[config.mk]
export PLATFORM = ihp-sg13g2
export DESIGN_NAME = mc_timing_gen_flat
export DESIGN_NICKNAME = d
export VERILOG_FILES = /design/src/rtl/mcu51_timing_pkg.sv /design/src/rtl/mc_timing_gen_if.sv /design/src/rtl/mc_slot_counter.sv /design/src/rtl/mc_timing_gen.sv /design/src/flat_wrapper.sv
export SDC_FILE = /design/constraint.sdc
export NUM_CORES = 1
export LEC_CHECK = 0
export BUFFER_PORTS_ARGS = -buffer_cell sg13g2_buf_2
export CORE_MARGIN = 20
export CORE_UTILIZATION = 32
export CTS_CLUSTER_SIZE = 4
export DETAILED_ROUTE_END_ITERATION = 12
export GPL_TIMING_DRIVEN = 0
export PLACE_DENSITY = 0.55
export SYNTH_ARGS = -nofsm -noshare
export SYNTH_HDL_FRONTEND = slang
export SYNTH_HIERARCHICAL = 1
export SYNTH_SLANG_ARGS = --single-unit
export TNS_END_PERCENT = 5
[constraint.sdc]
create_clock -name clk -period 1.6 [get_ports clk]
set_input_delay 0.08 -clock clk [delete_from_list [all_inputs] [get_ports clk]]
set_output_delay 0.08 -clock clk [all_outputs]
set_load 0.1 [all_outputs]
[src/rtl/mcu51_timing_pkg.sv]
// Shared slot constants, instruction-latch type and MOVX decode for the
// MCU51 machine-cycle timing generator.
package mcu51_timing_pkg;

  localparam logic [3:0] T_ALE0       = 4'd1;
  localparam logic [3:0] T_PSEN0      = 4'd3;
  localparam logic [3:0] T_STROBE_END = 4'd5;
  localparam logic [3:0] T_ALE1       = 4'd7;
  localparam logic [3:0] T_PSEN1      = 4'd9;
  localparam logic [3:0] T_LAST       = 4'd11;

  typedef struct packed {
    logic       movx;
    logic       wr;
    logic [1:0] len;
    logic       ea_l;
  } instr_t;

  // MOVX A,@Ri / MOVX A,@DPTR / MOVX @Ri,A / MOVX @DPTR,A
  function automatic logic is_movx(input logic [7:0] ir);
    return (ir[7:5] == 3'b111) && (ir[3:2] == 2'b00) && (ir[1] || !ir[0]);
  endfunction

  function automatic instr_t decode_instr(input logic [7:0] ir,
                                          input logic [1:0] mc_len,
                                          input logic       ea);
    instr_t d;
    d.movx = is_movx(ir);
    d.wr   = d.movx && ir[4];
    // A MOVX needs its second machine cycle for the data strobe.
    d.len  = (d.movx && (mc_len == 2'd0)) ? 2'd1 : mc_len;
    d.ea_l = ea;
    return d;
  endfunction

endpackage

[src/rtl/mc_timing_gen_if.sv]
// Decoder-side inputs and bus-pin outputs of the timing generator.
interface mc_timing_gen_if;
  logic       EA;
  logic [7:0] IR;
  logic [1:0] mc_len;
  logic       ready;
  logic       Phase;
  logic [2:0] state;
  logic [1:0] cycles;
  logic       ALE;
  logic       PSEN_n;
  logic       RD_n;
  logic       WR_n;
  logic       instr_start;
  logic       instr_done;
  logic       wait_timeout;

  modport master (
    input  EA, IR, mc_len, ready,
    output Phase, state, cycles, ALE, PSEN_n, RD_n, WR_n,
           instr_start, instr_done, wait_timeout
  );

  modport slave (
    output EA, IR, mc_len, ready,
    input  Phase, state, cycles, ALE, PSEN_n, RD_n, WR_n,
           instr_start, instr_done, wait_timeout
  );
endinterface

[src/rtl/mc_slot_counter.sv]
// Clock divider, slot index (0..11) and machine-cycle counter with a freeze
// input that holds divider and slot during external wait states.
module mc_slot_counter
  import mcu51_timing_pkg::*;
#(
  parameter int CLK_DIV = 1
) (
  input  logic       clk,
  input  logic       reset,
  input  logic       freeze,
  input  logic [1:0] len,
  output logic [3:0] slot,
  output logic [1:0] cycles,
  output logic       div_zero,
  output logic       slot_end,
  output logic       instr_end
);

  localparam int DIV_W = (CLK_DIV > 1) ? $clog2(CLK_DIV) : 1;
  localparam logic [DIV_W-1:0] DIV_LAST = DIV_W'(CLK_DIV - 1);

  logic [DIV_W-1:0] div_reg, div_next;
  logic [3:0]       slot_reg, slot_next;
  logic [1:0]       cyc_reg, cyc_next;

  assign slot      = slot_reg;
  assign cycles    = cyc_reg;
  assign div_zero  = (div_reg == '0);
  assign slot_end  = (div_reg == DIV_LAST);
  assign instr_end = slot_end && (slot_reg == T_LAST) && (cyc_reg == len) && !freeze;

  always_comb begin
    div_next  = div_reg;
    slot_next = slot_reg;
    cyc_next  = cyc_reg;
    if (!freeze) begin
      if (slot_end) begin
        div_next = '0;
        if (slot_reg == T_LAST) begin
          slot_next = 4'd0;
          cyc_next  = (cyc_reg == len) ? 2'd0 : cyc_reg + 2'd1;
        end else begin
          slot_next = slot_reg + 4'd1;
        end
      end else begin
        div_next = div_reg + DIV_W'(1);
      end
    end
  end

  always_ff @(posedge clk) begin
    if (reset) begin
      div_reg  <= '0;
      slot_reg <= 4'd0;
      cyc_reg  <= 2'd0;
    end else begin
      div_reg  <= div_next;
      slot_reg <= slot_next;
      cyc_reg  <= cyc_next;
    end
  end

endmodule

[src/rtl/mc_timing_gen.sv]
// MCU51 machine-cycle sequencer: S-state/phase, ALE, PSEN_n and MOVX
// RD_n/WR_n strobes with ready-driven wait states and a wait timeout.
module mc_timing_gen
  import mcu51_timing_pkg::*;
#(
  parameter int CLK_DIV  = 1,
  parameter bit WAIT_EN  = 1'b1,
  parameter int WAIT_MAX = 3
) (
  input  logic              clk,
  input  logic              reset,
  mc_timing_gen_if.master   bus
);

  localparam logic [3:0] WAIT_LIMIT = 4'(WAIT_MAX);

  instr_t     instr_reg;
  logic [3:0] wait_cnt_reg, wait_cnt_next;

  logic [3:0] slot;
  logic [1:0] cycles;
  logic       div_zero;
  logic       slot_end;
  logic       instr_end;
  logic       at_strobe_end;
  logic       wait_hold;
  logic       freeze;
  logic       timeout_hit;

  mc_slot_counter #(
    .CLK_DIV (CLK_DIV)
  ) u_slot_counter (
    .clk       (clk),
    .reset     (reset),
    .freeze    (freeze),
    .len       (instr_reg.len),
    .slot      (slot),
    .cycles    (cycles),
    .div_zero  (div_zero),
    .slot_end  (slot_end),
    .instr_end (instr_end)
  );

  // Ready only matters on the last clock of the MOVX strobe window.
  assign at_strobe_end = instr_reg.movx && (cycles == 2'd1) &&
                         (slot == T_STROBE_END) && slot_end;
  assign wait_hold     = WAIT_EN && at_strobe_end && !bus.ready;
  assign freeze        = wait_hold && (wait_cnt_reg != WAIT_LIMIT);
  assign timeout_hit   = wait_hold && (wait_cnt_reg == WAIT_LIMIT);
  assign wait_cnt_next = freeze ? wait_cnt_reg + 4'd1 : 4'd0;

  always_ff @(posedge clk) begin
    if (reset) begin
      wait_cnt_reg <= 4'd0;
    end else begin
      wait_cnt_reg <= wait_cnt_next;
    end
  end

  // Opcode and strap are captured once per instruction, at its boundary.
  always_ff @(posedge clk) begin
    if (reset || instr_end) begin
      instr_reg <= decode_instr(bus.IR, bus.mc_len, bus.EA);
    end
  end

  logic cyc0, cyc1, ale_win, psen_win, strobe_win, psen_act;

  always_comb begin
    cyc0       = (cycles == 2'd0);
    cyc1       = (cycles == 2'd1);
    ale_win    = (slot == T_ALE0) || (slot == T_ALE0 + 4'd1) ||
                 (slot == T_ALE1) || (slot == T_ALE1 + 4'd1);
    psen_win   = ((slot >= T_PSEN0) && (slot <= T_STROBE_END)) || (slot >= T_PSEN1);
    strobe_win = instr_reg.movx && cyc1 && (slot <= T_STROBE_END);
    psen_act   = psen_win && !instr_reg.ea_l &&
                 !(instr_reg.movx && cyc0 && (slot >= T_PSEN1)) &&
                 !(instr_reg.movx && cyc1 && (slot <= T_STROBE_END));

    bus.Phase        = 1'b0;
    bus.state        = 3'd1;
    bus.cycles       = 2'd0;
    bus.ALE          = 1'b0;
    bus.PSEN_n       = 1'b1;
    bus.RD_n         = 1'b1;
    bus.WR_n         = 1'b1;
    bus.instr_start  = 1'b0;
    bus.instr_done   = 1'b0;
    bus.wait_timeout = 1'b0;
    // Outputs drop to idle on any reset clock, even mid-strobe.
    if (!reset) begin
      bus.Phase        = slot[0];
      bus.state        = slot[3:1] + 3'd1;
      bus.cycles       = cycles;
      bus.ALE          = ale_win && !(instr_reg.movx && cyc1 && (slot < T_PSEN0));
      bus.PSEN_n       = !psen_act;
      bus.RD_n         = !(strobe_win && !instr_reg.wr);
      bus.WR_n         = !(strobe_win && instr_reg.wr);
      bus.instr_start  = cyc0 && (slot == 4'd0) && div_zero;
      bus.instr_done   = instr_end;
      bus.wait_timeout = timeout_hit;
    end
  end

endmodule

[src/flat_wrapper.sv]
// flat-port wrapper written by rule: the top's interface ports become plain ports
module mc_timing_gen_flat import mcu51_timing_pkg::*;
#(
  parameter int CLK_DIV  = 1,
  parameter bit WAIT_EN  = 1'b1,
  parameter int WAIT_MAX = 3
)
  (clk, reset, bus_EA, bus_IR, bus_mc_len, bus_ready, bus_Phase, bus_state, bus_cycles, bus_ALE, bus_PSEN_n, bus_RD_n, bus_WR_n, bus_instr_start, bus_instr_done, bus_wait_timeout);
  mc_timing_gen_if bus_i ();
  input  logic clk;
  input  logic reset;
  input wire logic [$bits(bus_i.EA)-1:0] bus_EA;
  input wire logic [$bits(bus_i.IR)-1:0] bus_IR;
  input wire logic [$bits(bus_i.mc_len)-1:0] bus_mc_len;
  input wire logic [$bits(bus_i.ready)-1:0] bus_ready;
  output wire logic [$bits(bus_i.Phase)-1:0] bus_Phase;
  output wire logic [$bits(bus_i.state)-1:0] bus_state;
  output wire logic [$bits(bus_i.cycles)-1:0] bus_cycles;
  output wire logic [$bits(bus_i.ALE)-1:0] bus_ALE;
  output wire logic [$bits(bus_i.PSEN_n)-1:0] bus_PSEN_n;
  output wire logic [$bits(bus_i.RD_n)-1:0] bus_RD_n;
  output wire logic [$bits(bus_i.WR_n)-1:0] bus_WR_n;
  output wire logic [$bits(bus_i.instr_start)-1:0] bus_instr_start;
  output wire logic [$bits(bus_i.instr_done)-1:0] bus_instr_done;
  output wire logic [$bits(bus_i.wait_timeout)-1:0] bus_wait_timeout;
  assign bus_i.EA = bus_EA;
  assign bus_i.IR = bus_IR;
  assign bus_i.mc_len = bus_mc_len;
  assign bus_i.ready = bus_ready;
  assign bus_Phase = bus_i.Phase;
  assign bus_state = bus_i.state;
  assign bus_cycles = bus_i.cycles;
  assign bus_ALE = bus_i.ALE;
  assign bus_PSEN_n = bus_i.PSEN_n;
  assign bus_RD_n = bus_i.RD_n;
  assign bus_WR_n = bus_i.WR_n;
  assign bus_instr_start = bus_i.instr_start;
  assign bus_instr_done = bus_i.instr_done;
  assign bus_wait_timeout = bus_i.wait_timeout;
  mc_timing_gen #(.CLK_DIV(CLK_DIV), .WAIT_EN(WAIT_EN), .WAIT_MAX(WAIT_MAX)) u_core (.clk(clk), .reset(reset), .bus(bus_i));
endmodule
==> results of run 1 <==
[worst max-delay path, stage by stage, from the launching register on]
cell      delay (ns)
dfrbpq_1        0.24
buf_2           0.15
inv_1           0.09
nand2b_2        0.06
nor3_2          0.05
nor2b_2         0.08
nand4_1         0.10
buf_2           0.11
nor3_2          0.10
nor2b_2         0.15
buf_8           0.12
[routing by layer]
layer / vias up / share of wire
Metal1: 502 / -
Metal2: 388 / 0.55
Metal3: 30 / 0.41
Metal4: 0 / 0.041
Metal5: - / 0
[synthesized netlist by cell type (all sizes together), types with 2 or more instances]
master / instances / area (sq um)
a21oi: 8 / 72.58
nor2: 13 / 97.98
a22oi: 2 / 21.70
xnor2: 4 / 58.06
nor2b: 8 / 76.20
nand4: 2 / 21.77
o21ai: 3 / 27.22
buf: 4 / 45.36
xor2: 4 / 58.06
nand3b: 2 / 25.40
tiehi: 2 / 14.52
dfrbpq: 15 / 734.8
or4: 3 / 43.55
nor4: 5 / 65.32
nor3: 6 / 54.43
or3: 4 / 50.80
nand3: 3 / 27.22
mux2: 3 / 54.43
inv: 6 / 32.66
nand2b: 7 / 63.50
nand2: 7 / 50.80
[stage by stage]
| stage | hold slack (ns) | area, sq um | instances |
|---|---|---|---|
| 2_1_floorplan | 0.1327 | 1838 | 128 |
| 3_3_place_gp | 0.2585 | 2074 | 154 |
| 3_5_place_dp | 0.2195 | 2125 | 161 |
| 4_1_cts | 0.02439 | 2266 | 170 |
| 5_1_grt | 0.03329 | 2332 | 174 |
| 6_report | 0.03058 | 2332 | 174 |
[cell type report]
class,instances,area (sq um),share of cell area
multi-input cells,86,939.9,0.4031
flip-flops and latches,15,736.6,0.3160
repair buffers,40,375.6,0.1611
tie cells,17,123.4,0.05292
clock buffers,5,72.58,0.03113
plain buffers,4,45.36,0.01946
inverters,6,32.66,0.01401
clock inverters,1,5.443,0.002335
[logic make-up (layout without fill, tap and decap cells)]
logic type / Yosys count / in the layout
AOI/OAI and AO/OA: 14 / 14
and+or+nand+nor: 61 / 61
buffers and inverters: 10 / 56
xor gates and xnor gates: 8 / 8
other: 2 / 17
DFF: 15 / 15
muxes: 3 / 3
[power breakdown]
group	switching [uW]	internal (uW)	total, uW
registers	9.32	521	530
clock network	91.7	116	208
logic	82.1	50.9	133
total	183	688	872
[repair_timing]
action | 4_1_cts | 5_1_grt
setup buffers | 3 | 4
pin swaps | 2 | 4
gates resized for setup | 10 | 6
setup endpoints to repair | 7 | 9
[worst max-delay path by stage]
| stage | cells after the start | endpoint | from |
|---|---|---|---|
| finish | 10 | bus_instr_done | u_core/u_slot_counter/slot[3] |
| global route | 13 | u_core/u_slot_counter/cycles[1] | u_core/u_slot_counter/slot[1] |
| CTS | 8 | bus_instr_done | u_core/wait_cnt_reg[0] |
| detailed placement | 10 | u_core/instr_reg[2] | u_core/u_slot_counter/slot[1] |
| global placement | 8 | u_core/instr_reg[2] | u_core/u_slot_counter/cycles[0] |
| floorplan | 7 | bus_instr_done | u_core/u_slot_counter/cycles[1] |
==> metrics.txt, run 1 <==
outcome finished clean; post-synthesis mux area share 0.03168; row cnt 18; Core Region 4964 sq um; Avg WL per Cell 21.67 um; Fill cells 302; Synth cell types 27; max-fanout violation count 0; simple-gate share of the synthesized area 0.3411; largest net degree at the start of global routing 9; routed wl Metal4 155 um; vias per cell 5.287; Initial DRC Count 35; setup TNS 0 ns; CTS Buffer Depth 2; grt Metal4 use 0; slew margin rel. 0.8890; DIE WIDTH 113.3 um; Synth Warn # 5; sequential fraction of the synthesis area 0.4277; Via Count 920; synthesis-stage register bit count 15; Reg2Reg Depth 13; most used routing layer Metal2; GR Layer Usage Metal3 0.06440; worst clock skew 0.003634 ns; worst-skew pair later-pin latency 0.18 ns; tap cell count 0; Sink Count 15; Largest register FFs 5; XOR/XNOR Fraction of Synth Area 0.06758; HP Start reset; Metal2 wire length 2056 um; Final Hold Vio Count 0; Initial Utilization 0.3461; CTS Root Buffer Type buf_4; grt Metal2 use 0.1158; FF-to-FF setup slack 0.11 ns; hpwl dp 2860 um; Crit Path Category reg2out; drt total wl 3770 um; drt pass-1 iters 4; # Max-Cap Violations 0; commonest non-fill, non-tap cell in the layout buf_2; DRT antenna net count 0; share of cells above drive strength 1 0.2759; TritonCTS buffer count 5; vias in the first global route 945; Power, Total 871.6 uW; Peak Freq 662.4 MHz; CTS tree done; crit path max fanout 8; Final min period 1.510 ns; pwr dens 373.9 nW/um^2; final core utilization 0.4697; RR Startpoint u_core/u_slot_counter/slot[1]; Metal3 WL 1558 um; n_diodes 0; worst slew pin tran 0.2782 ns; gr ovfl total 0; Worst Path Required 1.52 ns; combinational family with the most area after synthesis simple AND/OR/NAND/NOR gates; Hold Crit Class in2reg; hold path cells 2; final worst-path cycle share 0.9435; Final Setup Violations 0; Arr. time, crit path 1.43 ns; Clk pin slew, worst setup/hold paths 0.04 ns; Area Growth Syn to Fin 35.69%; Final GP Congestion 0.5709; total die area 12,830 sq um; nets 189; RSZ-0062 raised after global routing no; Cells after Synth 113; LEAKAGE 0.1761 uW; Final WS setup 0.09040 ns; Worst Setup Start Kind flip-flop; Avg Inst Size Synth 15.21 sq um; most frequent cells in the layout buf_2 (26), tiehi (17), dfrbpq_1 (14); Die Y 113.3 um; initial antenna violation count 0; CTS Hold Bufs 0; Mapped Area 1718 sq um; Compound-Gate Fraction of Synth Area 0.07810; I/O pins 27; H-tree depth 2; r2r endpoint u_core/u_slot_counter/cycles[1]; first-pass GRT wire length 5911 um; Worst VDD drop 0.004552 V; max-slew violations 0; dominant synthesized flop cell dfrbpq_1; hold worst-path end u_core/u_slot_counter/slot[1]; Setup crit end kind primary output; dpl ws -0.2575 ns; DRC 0; Overall Global Routing Usage 0.04338; IO Port Bufs 26
(Power assumes the default switching activity.)
==> run 2, diff against run 1 <==
- REMOVE_ABC_BUFFERS: default -> 1
==> run 2 against run 1 <==
Net effect: via count is 7.0% lower; combinational power fell by 6%; register-to-register slack better by 0.05 ns; maximum frequency is 0.45% higher; first-iteration DRC count decreased by 40%; cell area fell by 3.4%; clock skew is essentially flat; routed wire length decreased by 9.7%; global-route usage is 0.39 points lower; die area stayed put; largest power group unchanged.
==> metrics.txt, run 2 (synthesis results as in run 1) <==
H-tree depth 2; Top delay family on crit path simple AND/OR/NAND/NOR gates; DRC 0; Final Setup Violations 0; nets 183; IO Port Bufs 26; Initial DRC Count 21; Metal3 WL 1599 um; CTS tree done; Via Count 856; CTS Buffer Depth 2; Largest register FFs 5; largest net degree at the start of global routing 9; drt total wl 3405 um; Fill cells 327; TritonCTS buffer count 5; worst clock skew 0.003544 ns; final worst-path cycle share 0.9392; commonest non-fill, non-tap cell in the layout buf_2; Sink Count 15; Storage cell area 736.6 sq um; dpl cell area 2083 sq um; crit path max fanout 8; Initial Utilization 0.3461; Clk pin slew, worst setup/hold paths 0.04 ns; max-slew violations 0; Final min period 1.503 ns; Crit path largest cell delay 0.23 ns; drt pass-1 iters 4; crit path buf inv count 4; Crit Path Category reg2out; Overall Global Routing Usage 0.03952; tap cell count 0; Metal2 wire length 1790 um; Peak Freq 665.4 MHz; Arr. time, crit path 1.42 ns; pwr dens 381.2 nW/um^2; max-fanout violation count 0; routed wl Metal4 15 um; Avg WL per Cell 20.27 um; LEAKAGE 0.1750 uW; row cnt 18; most frequent cells in the layout buf_2 (27), tiehi (17), dfrbpq_1 (14); outcome finished clean; Setup crit end kind primary output; CTS Hold Bufs 0; Worst Setup Start Kind flip-flop; Die Y 113.3 um; slowest CP cell dfrbpq_1; DRT antenna net count 0; critical path, cell by cell buf_8 > inv_1 > nand2b_1 > nor3_2 > nor2b_2 > nand4_1 > buf_2 > nor3_2 > nor2b_2 > buf_8; Area Growth Syn to Fin 31.05%; initial antenna violation count 0; first-pass GRT wire length 5421 um; CTS Root Buffer Type buf_4; Power, Total 858.4 uW; vias per cell 5.095; multi-input logic area 923.5 sq um; hpwl dp 2675 um; vias in the first global route 886; worst-skew pair later-pin latency 0.18 ns; n_diodes 0; Hold Crit Class in2reg; Worst Path Required 1.52 ns; top sig layer Metal4; DIE WIDTH 113.3 um; I/O pins 27; Final Hold Vio Count 0; share of cells above drive strength 1 0.2619; total die area 12,830 sq um; slew margin rel. 0.8940; Final GP Congestion 0.5816; cell area after layout 2252 sq um; Worst VDD drop 0.004259 V; Core Region 4964 sq um; worst slew pin tran 0.2657 ns; gr ovfl total 0; # Max-Cap Violations 0
[run 2: layout make-up]
type | count | area share
clock buffers | 5 | 0.03223
tie cells | 17 | 0.05479
flip-flops and latches | 15 | 0.3272
repair buffers | 38 | 0.1587
inverters | 6 | 0.01450
clock inverters | 1 | 0.002417
multi-input cells | 86 | 0.4102
[run 2: routing by layer]
metal,global-route usage,vias up
Metal1,-,497
Metal2,0.09744,357
Metal5,0,-
Metal3,0.06468,2
Metal4,0,0
[run 2: stage by stage]
| step | cells | setup slack (ns) | util | hold WS, ns | TNS [ns] |
|---|---|---|---|---|---|
| after floorplan | 124 | -0.2252 | - | 0.1327 | -0.3032 |
| after CTS | 168 | 0.008433 | 0.4463 | 0.06134 | 0 |
| after global routing | 168 | -0.01704 | 0.4536 | 0.07535 | -0.01704 |
| after detailed placement | 159 | -0.2132 | 0.4196 | 0.2569 | -0.9746 |
| final | 168 | 0.09722 | 0.4536 | 0.06516 | 0 |
| after global placement | 150 | -0.1155 | 0.4064 | 0.2562 | -0.4461 |
[run 2: power breakdown]
group          internal (uW)  switching [uW]
combinational           44.3            80.3
sequential               521            7.15
clock                    116            89.8
total                    681             177
[run 2: path summary, 6_finish.rpt]
check                                     start                  end  slack (ns)  depth (start not counted)
setup / recovery  u_core/u_slot_counter/slot[3]       bus_instr_done         0.1                         10
hold / removal                        bus_IR[4]  u_core/instr_reg[3]        0.07                          3
setup reg to reg  u_core/u_slot_counter/slot[1]  u_core/instr_reg[2]        0.16                         10
hold reg to reg             u_core/instr_reg[3]  u_core/instr_reg[3]        0.30                          2
[run 2: worst reg2reg max path, delay by kind of cell (launching register included)]
family / cells / stage delay, ns
AND/OR/NAND/NOR: 7 / 0.75
buffers and inverters: 2 / 0.22
flip-flops: 1 / 0.18
multiplexers: 1 / 0.20
[run 2: what timing repair did]
| action | 4_1_cts | 5_1_grt |
|---|---|---|
| setup buffers | 3 | 0 |
| endpoints found under the setup margin | 6 | 6 |
| hold endpoints to repair | 0 | 0 |
| gates resized for setup | 6 | 7 |
| pin swaps | 2 | 0 |
| gates cloned | 0 | 0 |
